This run uses the IHP SG13G2 PDK with a modified .lib file. The gates' delay, capacitance and power values were changed, so the results differ from those of the original IHP SG13G2. The other PDK files (.lef, .gds, wire RC) are unchanged.

**src/rtl/if_stage.sv**
```systemverilog
// Instruction-fetch stage: owns the PC, addresses instruction memory and
// fills the IF/ID pipeline register, honouring redirect > flush > stall.
module if_stage #(
    parameter logic [31:0] RESET_PC  = 32'h0000_0000,
    parameter int          MEM_DEPTH = 256,
    parameter logic [31:0] NOP_INSTR = 32'h0000_0013
) (
    input  logic        clk,
    input  logic        rst_n,
    input  logic        stall,
    input  logic        flush,
    input  logic        redirect_valid,
    input  logic [31:0] redirect_target,
    output logic [31:0] imem_addr,
    input  logic [31:0] imem_instr,
    output logic        if_id_valid,
    output logic [31:0] if_id_pc,
    output logic [31:0] if_id_pc_plus4,
    output logic [31:0] if_id_instr,
    output logic        if_id_fault,
    output logic [31:0] fetch_count
);

    localparam logic [31:0] MEM_BYTES = 32'(MEM_DEPTH * 4);

    function automatic logic in_range(input logic [31:0] addr);
        return addr < MEM_BYTES;
    endfunction

    logic [31:0] pc_r;
    logic        valid_r;
    logic [31:0] id_pc_r;
    logic [31:0] id_pc_plus4_r;
    logic [31:0] instr_r;
    logic        fault_r;
    logic [31:0] count_r;

    logic [31:0] pc_plus4_s;
    logic [31:0] pc_next_s;
    logic        valid_next_s;
    logic [31:0] id_pc_next_s;
    logic [31:0] id_pc_plus4_next_s;
    logic [31:0] instr_next_s;
    logic        fault_next_s;
    logic [31:0] count_next_s;

    // Target bits [1:0] are dropped: redirects are forced to word alignment.
    logic unused_target_bits_s;
    assign unused_target_bits_s = &{1'b0, redirect_target[1:0]};

    assign pc_plus4_s = pc_r + 32'd4;

    // Next-state selection with redirect over flush over stall over normal fetch.
    always_comb begin
        pc_next_s          = pc_r;
        valid_next_s       = valid_r;
        id_pc_next_s       = id_pc_r;
        id_pc_plus4_next_s = id_pc_plus4_r;
        instr_next_s       = instr_r;
        fault_next_s       = fault_r;
        count_next_s       = count_r;
        if (redirect_valid) begin
            pc_next_s    = {redirect_target[31:2], 2'b00};
            valid_next_s = 1'b0;
            instr_next_s = NOP_INSTR;
            fault_next_s = 1'b0;
        end else if (flush) begin
            pc_next_s    = pc_plus4_s;
            valid_next_s = 1'b0;
            instr_next_s = NOP_INSTR;
            fault_next_s = 1'b0;
        end else if (stall) begin
            pc_next_s = pc_r;
        end else begin
            pc_next_s          = pc_plus4_s;
            valid_next_s       = 1'b1;
            id_pc_next_s       = pc_r;
            id_pc_plus4_next_s = pc_plus4_s;
            count_next_s       = count_r + 32'd1;
            if (in_range(pc_r)) begin
                instr_next_s = imem_instr;
                fault_next_s = 1'b0;
            end else begin
                instr_next_s = NOP_INSTR;
                fault_next_s = 1'b1;
            end
        end
    end

    // PC, IF/ID register and fetch counter.
    always_ff @(posedge clk or negedge rst_n) begin
        if (!rst_n) begin
            pc_r          <= RESET_PC;
            valid_r       <= 1'b0;
            id_pc_r       <= 32'h0000_0000;
            id_pc_plus4_r <= 32'h0000_0000;
            instr_r       <= NOP_INSTR;
            fault_r       <= 1'b0;
            count_r       <= 32'h0000_0000;
        end else begin
            pc_r          <= pc_next_s;
            valid_r       <= valid_next_s;
            id_pc_r       <= id_pc_next_s;
            id_pc_plus4_r <= id_pc_plus4_next_s;
            instr_r       <= instr_next_s;
            fault_r       <= fault_next_s;
            count_r       <= count_next_s;
        end
    end

    assign imem_addr      = pc_r;
    assign if_id_valid    = valid_r;
    assign if_id_pc       = id_pc_r;
    assign if_id_pc_plus4 = id_pc_plus4_r;
    assign if_id_instr    = instr_r;
    assign if_id_fault    = fault_r;
    assign fetch_count    = count_r;

endmodule

```
**config.mk**
```make
export PLATFORM = ihp-sg13g2
export DESIGN_NAME = if_stage
export DESIGN_NICKNAME = d
export VERILOG_FILES = /design/src/rtl/if_stage.sv
export SDC_FILE = /design/constraint.sdc
export NUM_CORES = 1
export LEC_CHECK = 0
export BUFFER_PORTS_ARGS = -buffer_cell sg13g2_buf_2
export CORE_UTILIZATION = 30
export CTS_CLUSTER_SIZE = 7
export DETAILED_ROUTE_END_ITERATION = 16
export LIB_FILES = /design/modified/sg13g2_stdcell_typ_1p20V_25C.lib
export PLACE_DENSITY = 0.58
export SETUP_SLACK_MARGIN = 0.02
export SLEW_MARGIN = 20
export SYNTH_ARGS = -nofsm -noshare
export SYNTH_HDL_FRONTEND = slang
export SYNTH_SLANG_ARGS = --single-unit
```
**constraint.sdc**
```tcl
create_clock -name clk -period 2.15 [get_ports clk]
set_input_delay 0.3225 -clock clk [delete_from_list [all_inputs] [get_ports clk]]
set_output_delay 0.3225 -clock clk [all_outputs]
set_load 0.005 [all_outputs]
```
**ihp-sg13g2_excerpts/config.mk**
```make
# From ihp-sg13g2/config.mk (excerpt)
# The design's config.mk overrides what is set with ?=.
export DONT_USE_CELLS += \
sg13g2_lgcp_1 \
sg13g2_sighold \
sg13g2_slgcp_1 \
sg13g2_dfrbp_2
export IO_PLACER_V ?= Metal2
export IO_PLACER_H ?= Metal3
export MIN_ROUTING_LAYER    ?= Metal2
export MAX_ROUTING_LAYER    ?= Metal5
```
**ihp-sg13g2_excerpts/tech.lef**
```lef
# From ihp-sg13g2/lef/sg13g2_tech.lef (excerpt)
LAYER Metal2
  TYPE ROUTING ;
  DIRECTION VERTICAL ;
  PITCH 0.48 ;
  WIDTH 0.20 ;
END Metal2
LAYER Metal3
  TYPE ROUTING ;
  DIRECTION HORIZONTAL ;
  PITCH 0.42 ;
  WIDTH 0.20 ;
END Metal3
LAYER Metal4
  TYPE ROUTING ;
  DIRECTION VERTICAL ;
  PITCH 0.48 ;
  WIDTH 0.20 ;
END Metal4
LAYER Metal5
  TYPE ROUTING ;
  DIRECTION HORIZONTAL ;
  PITCH 0.42 ;
  WIDTH 0.20 ;
END Metal5
# From ihp-sg13g2/lef/sg13g2_stdcell.lef (excerpt)
SITE CoreSite
  CLASS CORE ;
  SIZE 0.48 BY 3.78 ;
END CoreSite
```
**ihp-sg13g2_excerpts/setRC.tcl**
```tcl
# From ihp-sg13g2/setRC.tcl (excerpt)
# Resistance in kohm and capacitance in pF, per um of wire. Final timing uses extracted values instead.
set_layer_rc -layer Metal2 -resistance 2.53519E-03 -capacitance 1.69121E-04
set_layer_rc -layer Metal3 -resistance 1.54329E-03 -capacitance 1.82832E-04
set_layer_rc -layer Metal4 -resistance 6.31424E-04 -capacitance 1.66454E-04
set_layer_rc -layer Metal5 -resistance 6.84051E-04 -capacitance 8.57431E-05
set_wire_rc -signal -resistance 2.07259E-03 -capacitance 1.73072E-04
set_wire_rc -clock -resistance 2.48603E-03 -capacitance 1.44812E-04
```
**ihp-sg13g2_excerpts/modified/cells.lib**
```liberty
/* modified .lib: these are not the original PDK's values */
/* An excerpt, not the whole library; the values are the modified ones that the flow read. It holds,
   for a selection of cell families, the type with the most instances after synthesis of the first
   run. It also covers part of the worst setup path after synthesis of the first run. Some of that
   path's arcs have their delay table, with only the index points near the path's slews and loads.
   Of an arc's conditions, only those that set its delay on the path are kept. Further tables are
   examples, with their first few index points only. Everything else is left out. */
/* /design/modified/sg13g2_stdcell_typ_1p20V_25C.lib (modified) */
library (sg13g2_stdcell_typ_1p20V_25C) {
  delay_model : table_lookup;
  capacitive_load_unit (1,pf);
  leakage_power_unit : "1pW";
  time_unit : "1ns";
  voltage_unit : "1V";
  nom_voltage : 1.2;
  power_lut_template (POWER_7x7ds1) {
    variable_1 : input_transition_time;
    variable_2 : total_output_net_capacitance;
  }
  lu_table_template (TIMING_DELAY_7x7ds1) {
    variable_1 : input_net_transition;
    variable_2 : total_output_net_capacitance;
  }
  power_lut_template (passive_POWER_7x1ds1) {
    variable_1 : input_transition_time;
  }
  cell (sg13g2_a21oi_1) {
    area : 9.072;
    cell_leakage_power : 59.528;
    pin (Y) {
      direction : "output";
      function : "!((A1*A2)+B1)";
      timing () {
        related_pin : "A1";
        timing_sense : negative_unate;
        timing_type : combinational;
        cell_rise (TIMING_DELAY_7x7ds1) {
          index_1 ("0.0186, 0.0966, 0.174");
          index_2 ("0.001, 0.0234");
          values ( \
            "0.0445647, 0.169768", \
            "0.0690154, 0.200604", \
            "0.0823998, 0.226529" \
          );
        }
      }
    }
    pin (A1) {
      direction : "input";
      capacitance : 0.00337559;
    }
    pin (A2) {
      direction : "input";
      capacitance : 0.00341543;
    }
    pin (B1) {
      direction : "input";
      capacitance : 0.00322368;
    }
  }
  cell (sg13g2_and2_1) {
    area : 9.072;
    cell_leakage_power : 61.9245;
    pin (X) {
      direction : "output";
      function : "(A*B)";
      timing () {
        related_pin : "A";
        timing_sense : positive_unate;
        timing_type : combinational;
        cell_rise (TIMING_DELAY_7x7ds1) {
          index_1 ("0.0186, 0.0966, 0.174");
          index_2 ("0.001, 0.0234, 0.039");
          values ( \
            "0.0503861, 0.102662, 0.135877", \
            "0.0748503, 0.127866, 0.161023", \
            "0.0909044, 0.144548, 0.177876" \
          );
        }
      }
    }
    pin (A) {
      direction : "input";
      capacitance : 0.00266969;
    }
    pin (B) {
      direction : "input";
      capacitance : 0.00266293;
    }
  }
  cell (sg13g2_buf_1) {
    area : 7.2576;
    cell_leakage_power : 43.0236;
    pin (X) {
      direction : "output";
      function : "A";
    }
    pin (A) {
      direction : "input";
      capacitance : 0.00165227;
    }
  }
  cell (sg13g2_buf_4) {
    area : 14.5152;
    pin (X) {
      direction : "output";
      function : "A";
      timing () {
        related_pin : "A";
        timing_sense : positive_unate;
        timing_type : combinational;
        cell_fall (TIMING_DELAY_7x7ds1) {
          index_1 ("0.0966, 0.174");
          index_2 ("0.001, 0.0936");
          values ( \
            "0.117817, 0.194765", \
            "0.14694, 0.226349" \
          );
        }
      }
    }
    pin (A) {
      direction : "input";
      capacitance : 0.00270257;
    }
  }
  cell (sg13g2_buf_8) {
    area : 23.5872;
    pin (X) {
      direction : "output";
      function : "A";
      timing () {
        related_pin : "A";
        timing_sense : positive_unate;
        timing_type : combinational;
        cell_fall (TIMING_DELAY_7x7ds1) {
          index_1 ("0.0186, 0.0966");
          index_2 ("0.001, 0.1872");
          values ( \
            "0.0743881, 0.151729", \
            "0.118234, 0.197002" \
          );
        }
      }
    }
    pin (A) {
      direction : "input";
      capacitance : 0.00625302;
    }
  }
  cell (sg13g2_dfrbpq_1) {
    area : 48.9888;
    cell_leakage_power : 270.573;
    pin (Q) {
      direction : "output";
      function : "IQ";
      timing () {
        related_pin : "CLK";
        timing_sense : non_unate;
        timing_type : rising_edge;
        cell_rise (TIMING_DELAY_7x7ds1) {
          index_1 ("0.0186, 0.0966, 0.174");
          index_2 ("0.001, 0.0234, 0.039");
          values ( \
            "0.140681, 0.1994, 0.238385", \
            "0.174495, 0.233732, 0.272821", \
            "0.197597, 0.256725, 0.295804" \
          );
        }
      }
    }
    pin (CLK) {
      direction : "input";
      capacitance : 0.00299125;
      internal_power () {
        rise_power (passive_POWER_7x1ds1) {
          index_1 ("0.0186, 0.0966");
          values ( \
            "0.00640714, 0.00618309" \
          );
        }
      }
    }
    pin (D) {
      direction : "input";
      capacitance : 0.00153319;
    }
    pin (RESET_B) {
      direction : "input";
      capacitance : 0.00549359;
    }
    ff (IQ,IQN) {
      clear : "RESET_B'";
      clocked_on : "CLK";
      next_state : "D";
    }
  }
  cell (sg13g2_inv_1) {
    area : 5.4432;
    cell_leakage_power : 49.1425;
    pin (Y) {
      direction : "output";
      function : "!(A)";
      timing () {
        related_pin : "A";
        timing_sense : negative_unate;
        timing_type : combinational;
        cell_rise (TIMING_DELAY_7x7ds1) {
          index_1 ("0.0186, 0.0966, 0.174");
          index_2 ("0.001, 0.0234, 0.039");
          values ( \
            "0.0217986, 0.0899907, 0.135825", \
            "0.0422234, 0.135022, 0.182683", \
            "0.0524269, 0.170692, 0.223911" \
          );
        }
      }
    }
    pin (A) {
      direction : "input";
      capacitance : 0.00252336;
    }
  }
  cell (sg13g2_mux2_1) {
    area : 18.144;
    cell_leakage_power : 113.316;
    pin (X) {
      direction : "output";
      function : "(!S*A0)+(S*A1)";
      timing () {
        related_pin : "A0";
        timing_sense : positive_unate;
        timing_type : combinational;
        cell_rise (TIMING_DELAY_7x7ds1) {
          index_1 ("0.0186, 0.0966");
          index_2 ("0.001, 0.0234, 0.039");
          values ( \
            "0.0800954, 0.151691, 0.196694", \
            "0.1161, 0.188033, 0.233133" \
          );
        }
      }
    }
    pin (A0) {
      direction : "input";
      capacitance : 0.00291958;
    }
    pin (A1) {
      direction : "input";
      capacitance : 0.00302884;
    }
    pin (S) {
      direction : "input";
      capacitance : 0.00530283;
    }
  }
  cell (sg13g2_nand2_1) {
    area : 7.2576;
    cell_leakage_power : 41.4353;
    pin (Y) {
      direction : "output";
      function : "!(A*B)";
    }
    pin (A) {
      direction : "input";
      capacitance : 0.00239532;
    }
    pin (B) {
      direction : "input";
      capacitance : 0.00247184;
    }
  }
  cell (sg13g2_nand4_1) {
    area : 10.8864;
    pin (Y) {
      direction : "output";
      function : "!(A*B*C*D)";
      timing () {
        related_pin : "C";
        timing_sense : negative_unate;
        timing_type : combinational;
        cell_fall (TIMING_DELAY_7x7ds1) {
          index_1 ("0.0966, 0.174, 0.3294");
          index_2 ("0.001, 0.0234");
          values ( \
            "0.126856, 0.347393", \
            "0.148543, 0.378936", \
            "0.180577, 0.435589" \
          );
        }
      }
    }
    pin (A) {
      direction : "input";
      capacitance : 0.00238295;
    }
    pin (B) {
      direction : "input";
      capacitance : 0.00249858;
    }
    pin (C) {
      direction : "input";
      capacitance : 0.00251413;
    }
    pin (D) {
      direction : "input";
      capacitance : 0.00248945;
    }
  }
  cell (sg13g2_nor2_1) {
    area : 7.2576;
    cell_leakage_power : 33.1694;
    pin (Y) {
      direction : "output";
      function : "!(A+B)";
    }
    pin (A) {
      direction : "input";
      capacitance : 0.00246295;
    }
    pin (B) {
      direction : "input";
      capacitance : 0.00236444;
    }
  }
  cell (sg13g2_nor3_2) {
    area : 16.3296;
    pin (Y) {
      direction : "output";
      function : "!(A+B+C)";
      timing () {
        related_pin : "C";
        timing_sense : negative_unate;
        timing_type : combinational;
        cell_rise (TIMING_DELAY_7x7ds1) {
          index_1 ("0.0186, 0.0966");
          index_2 ("0.001, 0.0468");
          values ( \
            "0.0625022, 0.34226", \
            "0.093862, 0.381833" \
          );
        }
      }
    }
    pin (A) {
      direction : "input";
      capacitance : 0.00466535;
    }
    pin (B) {
      direction : "input";
      capacitance : 0.00465896;
    }
    pin (C) {
      direction : "input";
      capacitance : 0.0045132;
    }
  }
  cell (sg13g2_nor4_2) {
    area : 21.7728;
    pin (Y) {
      direction : "output";
      function : "!(A+B+C+D)";
      timing () {
        related_pin : "A";
        timing_sense : negative_unate;
        timing_type : combinational;
        cell_rise (TIMING_DELAY_7x7ds1) {
          index_1 ("0.0186, 0.0966, 0.174");
          index_2 ("0.001, 0.0468");
          values ( \
            "0.150125, 0.521254", \
            "0.184491, 0.556362", \
            "0.206974, 0.582733" \
          );
        }
      }
    }
    pin (A) {
      direction : "input";
      capacitance : 0.00466469;
    }
    pin (B) {
      direction : "input";
      capacitance : 0.0046309;
    }
    pin (C) {
      direction : "input";
      capacitance : 0.00459437;
    }
    pin (D) {
      direction : "input";
      capacitance : 0.00448252;
    }
  }
  cell (sg13g2_o21ai_1) {
    area : 9.072;
    cell_leakage_power : 83.5824;
    pin (Y) {
      direction : "output";
      function : "!((A1+A2)*B1)";
      timing () {
        related_pin : "A1";
        timing_sense : negative_unate;
        timing_type : combinational;
        cell_rise (TIMING_DELAY_7x7ds1) {
          index_1 ("0.0186, 0.0966, 0.174");
          index_2 ("0.001, 0.0234, 0.039");
          values ( \
            "0.0909044, 0.304133, 0.450138", \
            "0.129674, 0.348204, 0.494594", \
            "0.154882, 0.38592, 0.532847" \
          );
        }
      }
      internal_power () {
        related_pin : "B1";
        rise_power (POWER_7x7ds1) {
          index_1 ("0.0186, 0.0966, 0.174");
          index_2 ("0.001, 0.0234, 0.039");
          values ( \
            "0.00119104, 0.00155222, 0.00154686", \
            "0.00108318, 0.00138622, 0.00141363", \
            "0.00118746, 0.00128449, 0.00138039" \
          );
        }
      }
    }
    pin (A1) {
      direction : "input";
      capacitance : 0.00333783;
    }
    pin (A2) {
      direction : "input";
      capacitance : 0.00330719;
    }
    pin (B1) {
      direction : "input";
      capacitance : 0.00317753;
    }
  }
  cell (sg13g2_or2_1) {
    area : 9.072;
    pin (X) {
      direction : "output";
      function : "(A+B)";
      timing () {
        related_pin : "A";
        timing_sense : positive_unate;
        timing_type : combinational;
        cell_fall (TIMING_DELAY_7x7ds1) {
          index_1 ("0.0186, 0.0966");
          index_2 ("0.001, 0.0234");
          values ( \
            "0.108492, 0.18413", \
            "0.142843, 0.219443" \
          );
        }
      }
    }
    pin (A) {
      direction : "input";
      capacitance : 0.00214781;
    }
    pin (B) {
      direction : "input";
      capacitance : 0.00199849;
    }
  }
  cell (sg13g2_or4_1) {
    area : 14.5152;
    cell_leakage_power : 81.9119;
    pin (X) {
      direction : "output";
      function : "(A+B+C+D)";
    }
    pin (A) {
      direction : "input";
      capacitance : 0.00225143;
    }
    pin (B) {
      direction : "input";
      capacitance : 0.00217252;
    }
    pin (C) {
      direction : "input";
      capacitance : 0.00214402;
    }
    pin (D) {
      direction : "input";
      capacitance : 0.00207259;
    }
  }
  cell (sg13g2_tielo) {
    area : 7.2576;
    cell_leakage_power : 32.3949;
    pin (L_LO) {
      direction : "output";
      function : "0";
    }
  }
  cell (sg13g2_xnor2_1) {
    area : 14.5152;
    cell_leakage_power : 89.5928;
    pin (Y) {
      direction : "output";
      function : "!(A^B)";
      internal_power () {
        related_pin : "B";
        rise_power (POWER_7x7ds1) {
          index_1 ("0.0186, 0.0966, 0.174");
          index_2 ("0.001, 0.0234, 0.039");
          values ( \
            "0.00501144, 0.00499061, 0.00487691", \
            "0.00479901, 0.00489833, 0.00487419", \
            "0.00480252, 0.00490711, 0.00487246" \
          );
        }
      }
    }
    pin (A) {
      direction : "input";
      capacitance : 0.00494718;
    }
    pin (B) {
      direction : "input";
      capacitance : 0.00447771;
    }
  }
  cell (sg13g2_xor2_1) {
    area : 14.5152;
    pin (X) {
      direction : "output";
      function : "(A^B)";
      timing () {
        related_pin : "B";
        timing_sense : positive_unate;
        timing_type : combinational;
        when : "!A";
        cell_rise (TIMING_DELAY_7x7ds1) {
          index_1 ("0.0186, 0.0966");
          index_2 ("0.001, 0.0234, 0.039");
          values ( \
            "0.0568927, 0.154544, 0.222085", \
            "0.0806938, 0.179995, 0.248109" \
          );
        }
      }
    }
    pin (A) {
      direction : "input";
      capacitance : 0.00505584;
    }
    pin (B) {
      direction : "input";
      capacitance : 0.00451934;
    }
  }
}
```
Results with the modified .lib:
The excerpt's cells in the synthesized netlist of the first run --
Instances and area:
- dfrbpq_1 | count 156, total area 7642.3 um^2
- nand2_1 | count 76, total area 551.6 um^2
- o21ai_1 | count 63, total area 571.5 um^2
- inv_1 | count 56, total area 304.8 um^2
- nor2_1 | count 54, total area 391.9 um^2
- buf_1 | count 53, total area 384.7 um^2
- xnor2_1 | count 42, total area 609.6 um^2
- a21oi_1 | count 39, total area 353.8 um^2
- xor2_1 | count 34, total area 493.5 um^2
- mux2_1 | count 30, total area 544.3 um^2
- nand4_1 | count 19, total area 206.8 um^2
- and2_1 | count 11, total area 99.8 um^2
- buf_4 | count 8, total area 116.1 um^2
- buf_8 | count 5, total area 117.9 um^2
- nor3_2 | count 5, total area 81.6 um^2
- nor4_2 | count 4, total area 87.1 um^2
- or4_1 | count 2, total area 29.0 um^2
- or2_1 | count 2, total area 18.1 um^2
- tielo | count 1, total area 7.3 um^2
- types not in the excerpt (13) | count 93, total area 976.0 um^2
- all cells | count 753, total area 13587.9 um^2

Slew, load and delay along the worst setup path after synthesis of the first run --
OpenSTA, ideal clock, no wires.
Launch: kind input to register, arrival at the input port 0.3225 ns
Arc by arc:
- buf_8 | timing arc A->X, edge in and out fall->fall, input slew 0.0000 ns, load capacitance 0.0218 pF, arc delay 0.0725 ns, output arrival 0.3950 ns
- or2_1 | timing arc A->X, edge in and out fall->fall, input slew 0.0273 ns, load capacitance 0.0019 pF, arc delay 0.1153 ns, output arrival 0.5103 ns
- buf_2 | timing arc A->X, edge in and out fall->fall, input slew 0.0290 ns, load capacitance 0.0126 pF, arc delay 0.0962 ns, output arrival 0.6066 ns
- nor4_2 | timing arc A->Y, edge in and out fall->rise, input slew 0.0388 ns, load capacitance 0.0151 pF, arc delay 0.2734 ns, output arrival 0.8799 ns
- nand4_1 | timing arc C->Y, edge in and out rise->fall, input slew 0.2559 ns, load capacitance 0.0072 pF, arc delay 0.2328 ns, output arrival 1.1128 ns
- buf_4 | timing arc A->X, edge in and out fall->fall, input slew 0.1633 ns, load capacitance 0.0335 pF, arc delay 0.1706 ns, output arrival 1.2834 ns
- nor3_2 | timing arc C->Y, edge in and out fall->rise, input slew 0.0529 ns, load capacitance 0.0046 pF, arc delay 0.0985 ns, output arrival 1.3819 ns
- xor2_1 | timing arc B->X, edge in and out rise->rise, input slew 0.0951 ns, load capacitance 0.0015 pF, arc delay 0.0826 ns, output arrival 1.4645 ns
End of the path: data arrival time 1.4645 ns, required time 2.0419 ns, path slack 0.5774 ns

Results with the modified .lib:
==> results.md, run 1 <==
* DRT iter0 DRCs at 237
* CP max FO at 8
* Worst hold stages at 2
* CTS tree: done
* Starting Density at 0.308
* Slew headroom at 0.827
* Core ar. at 44100 sq um
* Sequential cell fraction of total power at 0.494
* Unrepaired setup endpoints after global routing: false
* Io pins at 231
* Max IR drop VDD at 5980 uV
* Final Hold Vio Count at 0
* Top cells by area, synth: dfrbpq_1, xnor2_1, o21ai_1
* Area Overhead vs Synth at 26.3%
* Hold Path End: if_id_instr[4]
* Cell Count Post-Placement at 994
* Aggregate global routing overflow at 0
* Req. time, crit path at 2.42 ns
* Worst-Skew Late Latency at 0.40 ns
* Nets at 1114
* WL Metal4 at 471 um
* Yosys cell types at 32
* Commonest cells after routing, fill and taps aside: buf_2, dfrbpq_1, buf_1
* Post-synthesis register bit count at 156
* Tmin final at 1.93 ns
* Endpoints failing setup at 0
* Non-Filler Instances at 1047
* Avg Inst Size Synth at 18.0 sq um
* Final core occ at 0.389
* Largest net degree at the start of global routing at 17
* Metal2 wire length at 17000 um
* Worst hold path class: primary input to flip-flop
* Initial antenna violation count at 0
* Worst Setup End Kind: flip-flop
* Die Area at 61400 sq um
* Vias per cell at 5.64
* Tap cells at 0
* Vias in the first global route at 6402
* CP Launch Type: flip-flop
* Leakage at 0.982 uW
* Most common cell after layout, fill and taps aside: buf_2
* H-tree depth at 5
* R2R cell count at 7
* Total net switching power at 1450 uW
* Worst reg2reg path endpoint: if_id_instr[4]
* Top FF cell, synth: dfrbpq_1
* Remaining antenna violation count after routing at 0
* Post CTS Setup Buffer Count at 0
* Max Clk Rate at 518 MHz
* Maxcap violations at 0
* P_int at 3900 uW
* Fin crit share at 0.898
* Post-synthesis cell area at 13600 sq um
* Worst-path clk slew at 0.03 ns
* FF-to-FF Start: imem_addr[31]
* Arr. time, crit path at 2.20 ns
* HPWL after DPL at 26200 um
* Global-route wire length before repair at 48300 um
* Pwr/cell area at 311 nW/um^2
* # resized after CTS at 0
* Clock Sinks at 156
* # DRC at 0
* Switching share of power at 0.271
* Setup Crit Path Kind: flip-flop to flip-flop
* Final Routed Wirelength at 32900 um
* Final GP Congestion at 0.559
* Setup slack, reg-to-reg at 0.22 ns
* Max-fanout violation count at 1
* Synthesized netlist cell count at 753
* Largest area contributor in the netlist: dfrbpq_1
* Max Slew Vio Count at 0
* Slew @ Worst Pin at 0.435 ns
* Yosys warns at 1
* Failing checks: fanout limit
* FP Rows at 55
* CTS Buf Count at 49
* ANT cells at 0
* Port-buffer cells at 222
* Comb pwr share at 0.111
* Setup TNS at 0 ns
* CTS root buffer: buf_8
* Clock power frac at 0.395
* Worst Hold Launch: imem_instr[4]
* Clk_skew at 0.00814 ns
* Die Span Y at 248 um
* Post-synthesis sequential area ratio at 0.562
* CTS Buffer Depth at 3
* Die Wd at 248 um
* Routed WL per cell at 31.4 um
* Number of buffers inserted by hold repair at cts at 0
* Iteration count of the initial detailed-routing pass at 4
* Yosys top cell area share at 0.562
* Metal3 routed WL at 15500 um
* Share of cells above drive strength 1 at 0.282
* Vias at 5910
* Status: finished with violations
* Total GRT Usage at 0.0706
per-layer routing:
layer | part of all wire | track usage | vias to the layer above
Metal1 | - | - | 3183
Metal3 | 0.47 | 0.119 | 51
Metal2 | 0.52 | 0.168 | 2676
Metal5 | 0 | 0 | -
Metal4 | 0.014 | 0 | 0
how the worst max path moves through the flow:
stage	depth (start not counted)	to	slack, ns	start
after floorplan	8	fetch_count[25]	0.58	redirect_valid
after global placement	7	if_id_instr[6]	0.21	imem_addr[31]
after detailed placement	7	if_id_instr[9]	0.17	imem_addr[31]
after CTS	7	if_id_instr[4]	0.18	imem_addr[31]
after global routing	7	if_id_instr[6]	0.02	imem_addr[31]
final	7	if_id_instr[4]	0.22	imem_addr[31]
critical path, cell delays in order (launching register included):
cell and delay [ns]:
dfrbpq_1 0.20, nor4_1 0.31, nand4_1 0.24, nor4_1 0.25, buf_1 0.16, nand2_2 0.21
buf_1 0.26, o21ai_1 0.16
power groups by stage:
stage | combinational (uW) | sequential (uW) | clock [uW]
finish | 595 | 2640 | 2110
global route | 693 | 2670 | 2300
CTS | 622 | 2640 | 2160
detailed placement | 615 | 2660 | 0
global placement | 614 | 2660 | 0
floorplan | 279 | 2620 | 0
kinds of logic (layout without fill, tap and decap cells):
group                  count (synthesis)  in the layout  share of synthesized area
AO/OA/AOI/OAI                        116            116                     0.0813
XOR/XNOR                              76             76                     0.0812
buffers and inverters                136            425                     0.0773
flip-flops                           156            156                      0.562
multiplexers                          30             30                     0.0401
other                                  1              6                   0.000534
AND/OR/NAND/NOR                      238            238                      0.157
cells in the mapped netlist, types with 7 or more instances:
master	n
dfrbpq_1	156
nand2_1	76
o21ai_1	63
inv_1	56
nor2_1	54
buf_1	53
xnor2_1	42
a21oi_1	39
xor2_1	34
mux2_1	30
nand3_1	22
nand4_1	19
buf_2	14
nor4_1	13
and2_1	11
and3_1	8
buf_4	8
nor3_1	8
nand2b_1	7
metrics by stage:
stage               instance area, sq um  hold slack, ns  worst slack (ns)  total power (uW)
floorplan                          13600           0.225             0.577              2900
global placement                   15600           0.226             0.212              3270
detailed placement                 15600           0.230             0.173              3280
CTS                                17200          0.0702             0.178              5430
global route                       17200          0.0542            0.0249              5670
finish                             17200          0.0980             0.219              5340
cell type report:
class | count | area [sq um]
Tie cell | 6 | 43.5
Multi-Input combinational cell | 460 | 4890
Timing Repair Buffer | 316 | 2710
Clock buffer | 53 | 1560
Inverter | 56 | 305
Fill cell | 2762 | 27000
Sequential cell | 156 | 7640
flip-flops by register name, indices dropped and copies added (netlist names):
name,cells
if_id_instr,32
if_id_valid,1
if_id_pc,30
imem_addr,30
if_id_fault,1
fetch_count,32
if_id_pc_plus4,30
(Power assumes the default switching activity.)
==> run 2: changes to the inputs <==
- ABC_AREA: default -> 1
- CORE_MARGIN: default -> 30
- PLACE_DENSITY: 0.58 -> 0.59
Results with the modified .lib:
==> run 2 against run 1 <==
Net effect:
- the flow still finishes with violations (fanout limit)
- routed wire length increased by 2.3%
- sequential share of layout area grew 1.3 points
- combinational power grew 14%
- critical endpoint is now if_id_pc_plus4[29]
- core utilization is 2.0 points higher
- power up 1.4%
- sequential power hardly changed
- final area shrank 2.8%
- die area rose by 13%
- clock-buffer cell count unchanged
- non-clock buffer count is 30 higher
==> results.md, run 2 <==
* Initial antenna violation count at 0
* Die Wd at 264 um
* Core ar. at 40800 sq um
* Status: finished with violations
* CTS root buffer: buf_8
* Failing checks: fanout limit
* Unrepaired setup endpoints after global routing: true
* Largest area contributor in the netlist: dfrbpq_1
* Area Overhead vs Synth at 33.9%
* Worst slack, placed at -0.0820 ns
* Endpoints failing setup at 0
* Largest net degree at the start of global routing at 17
* Slew headroom at 0.879
* DRT iter0 DRCs at 167
* Share of cells above drive strength 1 at 0.301
* Metal3 routed WL at 15600 um
* Global-route wire length before repair at 47900 um
* Die Area at 69600 sq um
* Final Routed Wirelength at 33700 um
* Routed WL per cell at 31.8 um
* Worst Setup End Kind: flip-flop
* Port-buffer cells at 222
* Worst setup margin at 0.0699 ns
* Final GP Congestion at 0.561
* Vias in the first global route at 6257
* Nets at 1126
* P_int at 3920 uW
* Leakage at 0.877 uW
* Top FF cell, synth: dfrbpq_1
* Max-fanout violation count at 1
* Final core occ at 0.409
* CP Launch Type: flip-flop
* Metal2 wire length at 17700 um
* # DRC at 0
* WL Metal4 at 314 um
* Clock power frac at 0.387
* Aggregate global routing overflow at 0
* Synthesized netlist cell count at 697
* Number of buffers inserted by hold repair at cts at 0
* Final Hold Vio Count at 0
* Max IR drop VDD at 5910 uV
* Most numerous cell in the Yosys netlist: dfrbpq_1
* Max Slew Vio Count at 0
* H-tree depth at 5
* Top cells by area, synth: dfrbpq_1, a21oi_1, o21ai_1
* Tmin final at 2.08 ns
* Register area at 7650 sq um
* CTS tree: done
* Iteration count of the initial detailed-routing pass at 4
* Remaining antenna violation count after routing at 0
* Fin crit share at 0.967
* Vias at 5755
* Io pins at 231
* Most common cell after layout, fill and taps aside: buf_2
* CP max FO at 5
* Switching share of power at 0.277
* Yosys warns at 1
* Tap cells at 0
* Filler Cell Count at 2566
* Arr. time, crit path at 2.38 ns
* Starting Density at 0.306
* FP Rows at 53
* CTS Buf Count at 49
* Footprint of the multi-input gates at 4070 sq um
* Clk_skew at 0.0165 ns
* Yosys top cell area share at 0.613
* Pwr/cell area at 325 nW/um^2
* Maxcap violations at 0
* Req. time, crit path at 2.45 ns
* Setup Crit Path Kind: flip-flop to flip-flop
* Commonest cells after routing, fill and taps aside: buf_2, dfrbpq_1, buf_1
* CTS Buffer Depth at 3
* HPWL after DPL at 27300 um
* Max Clk Rate at 481 MHz
* Worst-Skew Late Latency at 0.41 ns
* Synth cell count leaders: dfrbpq_1, a21oi_1, nand2_1
* ANT cells at 0
* Total GRT Usage at 0.0630
* Avg Inst Size Synth at 17.9 sq um
* Post-synthesis register bit count at 156
* Die Span Y at 264 um
* Sequential cell fraction of total power at 0.488
* Worst-path clk slew at 0.03 ns
* Yosys cell types at 30
* Post-synthesis sequential area ratio at 0.613
* R2R cell count at 19
* Vias per cell at 5.43
* Post-synthesis cell area at 12500 sq um
* Clock Sinks at 156
* Worst hold path class: primary input to flip-flop
* Total net switching power at 1500 uW
* Slew @ Worst Pin at 0.303 ns
* Comb pwr share at 0.125
* Worst hold stages at 2
## run 2: cells by family (layout without fill, tap and decap cells)
kind of cell	count (synthesis)	in the layout	synth area share
compound gates	148	148	0.110
other cells	1	6	0.000583
simple gates	232	232	0.159
xor+xnor	39	39	0.0454
buf+inv	113	470	0.0606
flops	156	156	0.613
mux	8	8	0.0117
## run 2: what timing repair did
item,CTS,global route
endpoints found under the setup margin,8,35
cloned,0,0
setup buffers,5,7
pin swaps,5,6
gates resized for setup,2,7
## run 2: worst max-delay path, cell delays in order (launching register included)
cell and delay (ns):
dfrbpq_1 0.16, nand2_2 0.07, nor2_2 0.08, nand2_2 0.08, nor2_2 0.09, and3_2 0.13, and3_1 0.09, and3_2 0.10
and3_2 0.10, and3_2 0.10, and3_2 0.10, and3_2 0.10, and3_2 0.10, and3_2 0.11, and3_2 0.13, buf_1 0.09
a21oi_1 0.05, nand2b_1 0.13, buf_1 0.10, a21oi_1 0.05
## run 2: layer usage
metal,share of wire,track usage,vias up
Metal4,0.0093,0,0
Metal5,0,0,-
Metal3,0.46,0.106,36
Metal2,0.53,0.150,2610
Metal1,-,-,3109
## run 2: path summary, 6_finish.rpt
check | from | slack, ns | endpoint
min in group asynchronous | rst_n | 0.29 | if_id_pc_plus4[13]
worst max register to register | imem_addr[3] | 0.07 | if_id_pc_plus4[29]
worst max-delay path | imem_addr[3] | 0.07 | if_id_pc_plus4[29]
worst min-delay path | imem_instr[1] | 0.09 | if_id_instr[1]
max in group asynchronous | rst_n | 1.25 | if_id_instr[19]
worst min register to register | fetch_count[31] | 0.23 | fetch_count[31]
## run 2: layout make-up
class	count	share of cell area
inverter	71	0.0239
multi-input combinational	427	0.244
timing repair buffer	346	0.177
sequential	156	0.458
clock buffer	53	0.0937
tie	6	0.00261
## run 2: power by group through the flow
stage	registers [uW]	logic (uW)	clock network, uW
after floorplan	2650	258	0
after global placement	2660	690	0
after detailed placement	2660	693	0
after CTS	2650	699	2150
after global routing	2680	783	2290
final	2640	676	2100
## run 2: through the flow
stage          instance area, sq um  power (uW)  hold slack [ns]  std cells  TNS (ns)
5_1_grt                       16700        5750           0.0335       1059    -0.643
6_report                      16700        5420           0.0917       1059         0
2_1_floorplan                 12500        2910            0.222        702    -0.289
4_1_cts                       16600        5500           0.0438       1052         0
3_3_place_gp                  15000        3350            0.222        994    -0.111
3_5_place_dp                  15000        3360            0.223        994    -0.165
==> run 3: changes to the inputs <==
- GPL_TIMING_DRIVEN: default -> 0
- clock period: 2.15 -> 2.5 ns (I/O delays scaled with it)
Results with the modified .lib:
==> run 3 against run 2 <==
Net effect:
- clock power fell by 13%
- clock skew fell by 0.010 ns
- the flow still finishes with violations (fanout limit)
- critical path type unchanged
- maximum frequency fell by 12%
- critical endpoint is now imem_addr[31]
==> results.md, run 3 (synthesis gave the netlist of run 2 again) <==
* Pwr/cell area at 283 nW/um^2
* R2R cell count at 20
* Most common cell after layout, fill and taps aside: buf_2
* Slowest-stage cell, CP: dfrbpq_2
* Leakage at 0.886 uW
* Die Area at 69600 sq um
* DP Area at 14900 sq um
* Initial antenna violation count at 0
* CP Launch Type: flip-flop
* Comb pwr share at 0.126
* Setup TNS at 0 ns
* Tap cells at 0
* Crit-path cells: nand2_2 -> nor2_2 -> nand2_2 -> nor2_2 -> and3_2 -> and3_1 -> and3_2 -> and3_2 -> and3_2 -> and3_2 -> and3_2 -> and3_2 -> and3_2 -> and3_1 -> buf_8 -> nand4_1 -> xnor2_1 -> nand2_1 -> nand2_1 -> nand2_1
* Metal2 wire length at 18600 um
* Commonest cells after routing, fill and taps aside: buf_2, dfrbpq_1, buf_1
* Share of cells above drive strength 1 at 0.300
* Final Routed Wirelength at 36800 um
* ANT cells at 0
* Finished Cell Area at 16600 sq um
* Cell Count Post-Placement at 980
* Total power draw at 4690 uW
* Global-route wire length before repair at 51800 um
* Starting Density at 0.306
* Port-buffer cells at 221
* Final Hold Vio Count at 0
* CP max FO at 6
* Worst-Skew Late Latency at 0.40 ns
* Clock Sinks at 156
* Max incr delay on CP at 0.18 ns
* Worst Setup End Kind: flip-flop
* Vias in the first global route at 6383
* Vias at 5885
* Clk_skew at 0.00647 ns
* Max IR drop VDD at 4180 uV
* Slew @ Worst Pin at 0.378 ns
* Remaining antenna violation count after routing at 0
* Tmin final at 2.35 ns
* Total net switching power at 1320 uW
* Max-fanout violation count at 1
* Clock power frac at 0.390
* Fin crit share at 0.940
* Worst hold stages at 2
* Setup Crit Path Kind: flip-flop to flip-flop
* Die Span Y at 264 um
* Die Wd at 264 um
* Worst hold path class: primary input to flip-flop
* Area Overhead vs Synth at 33.3%
* FP Rows at 53
* Core ar. at 40800 sq um
* Slew headroom at 0.849
* Iteration count of the initial detailed-routing pass at 4
* Largest net degree at the start of global routing at 17
* Switching share of power at 0.281
* Non-Filler Instances at 1049
* Io pins at 231
* Req. time, crit path at 2.80 ns
* HPWL after DPL at 29900 um
* Vias per cell at 5.61
* Aggregate global routing overflow at 0
* Crit path buffers/inverters at 1
* Max Slew Vio Count at 0
* WL Metal4 at 468 um
* CTS Buffer Depth at 3
* Unrepaired setup endpoints after global routing: true
* Failing checks: fanout limit
* Worst-path clk slew at 0.03 ns
* P_int at 3370 uW
* Nets at 1116
* Filler Cell Count at 2522
* DRT iter0 DRCs at 310
* Most frequent CP cell: and3_2
* CTS Buf Count at 49
* Arr. time, crit path at 2.65 ns
* Register area at 7650 sq um
* Crit path max-delay family: simple AND/OR/NAND/NOR gates
* Maxcap violations at 0
* Status: finished with violations
* CTS root buffer: buf_8
* Max Clk Rate at 425 MHz
* Endpoints failing setup at 0
* Footprint of the multi-input gates at 4060 sq um
* CTS tree: done
* # DRC at 0
* Total GRT Usage at 0.0690
* Metal3 routed WL at 17700 um
* Number of buffers inserted by hold repair at cts at 0
* H-tree depth at 5
* Final core occ at 0.407
* Final GP Congestion at 0.579
* Routed WL per cell at 35.1 um
* Critical path depth in cells at 20
* Sequential cell fraction of total power at 0.483
-- run 3: cell types whose count changed in the layout (fill, tap and decap cells not counted), sizes merged --
cell / previous run / this run
buf: 399 / 389
-- run 3: routing by layer --
| layer | share of wire | up-vias | track usage |
|---|---|---|---|
| Metal1 | - | 3092 | - |
| Metal2 | 0.51 | 2742 | 0.160 |
| Metal3 | 0.48 | 51 | 0.120 |
| Metal4 | 0.013 | 0 | 0 |
| Metal5 | 0 | - | 0 |
-- run 3: what timing repair did --
item                       CTS  global route
pin swaps                    1             5
cloned                       0             0
hold endpoints to repair     0             0
setup endpoints to repair    2            33
setup buffers                1            15
resized for setup            1             3
-- run 3: through the flow --
step / setup slack (ns) / hold slack [ns]
after floorplan: 0.169 / 0.229
after global placement: -0.559 / 0.229
after detailed placement: -0.0732 / 0.231
after CTS: 0.0364 / 0.111
after global routing: -0.0179 / 0.0998
final: 0.149 / 0.140
-- run 3: final timing paths --
kind	startpoint	endpoint	slack (ns)
max reg2reg	imem_addr[3]	imem_addr[31]	0.15
max in group asynchronous	rst_n	if_id_instr[12]	0.91
min	imem_instr[0]	if_id_instr[0]	0.14
max	imem_addr[3]	imem_addr[31]	0.15
min in group asynchronous	rst_n	if_id_pc[2]	0.56
min reg2reg	fetch_count[31]	fetch_count[31]	0.24
-- run 3: layout make-up --
type / instances / share of cell area
repair buffers: 294 / 0.153
clock buffers: 53 / 0.0941
flip-flops and latches: 156 / 0.460
tie cells: 6 / 0.00262
inverters: 71 / 0.0237
multi-input cells: 427 / 0.245
plain buffers: 42 / 0.0219
-- run 3: power by group through the flow --
stage	clock network [uW]	logic, uW	registers [uW]
floorplan	0	220	2280
global placement	0	578	2290
detailed placement	0	600	2290
CTS	1870	606	2270
global route	1990	683	2290
finish	1830	593	2270
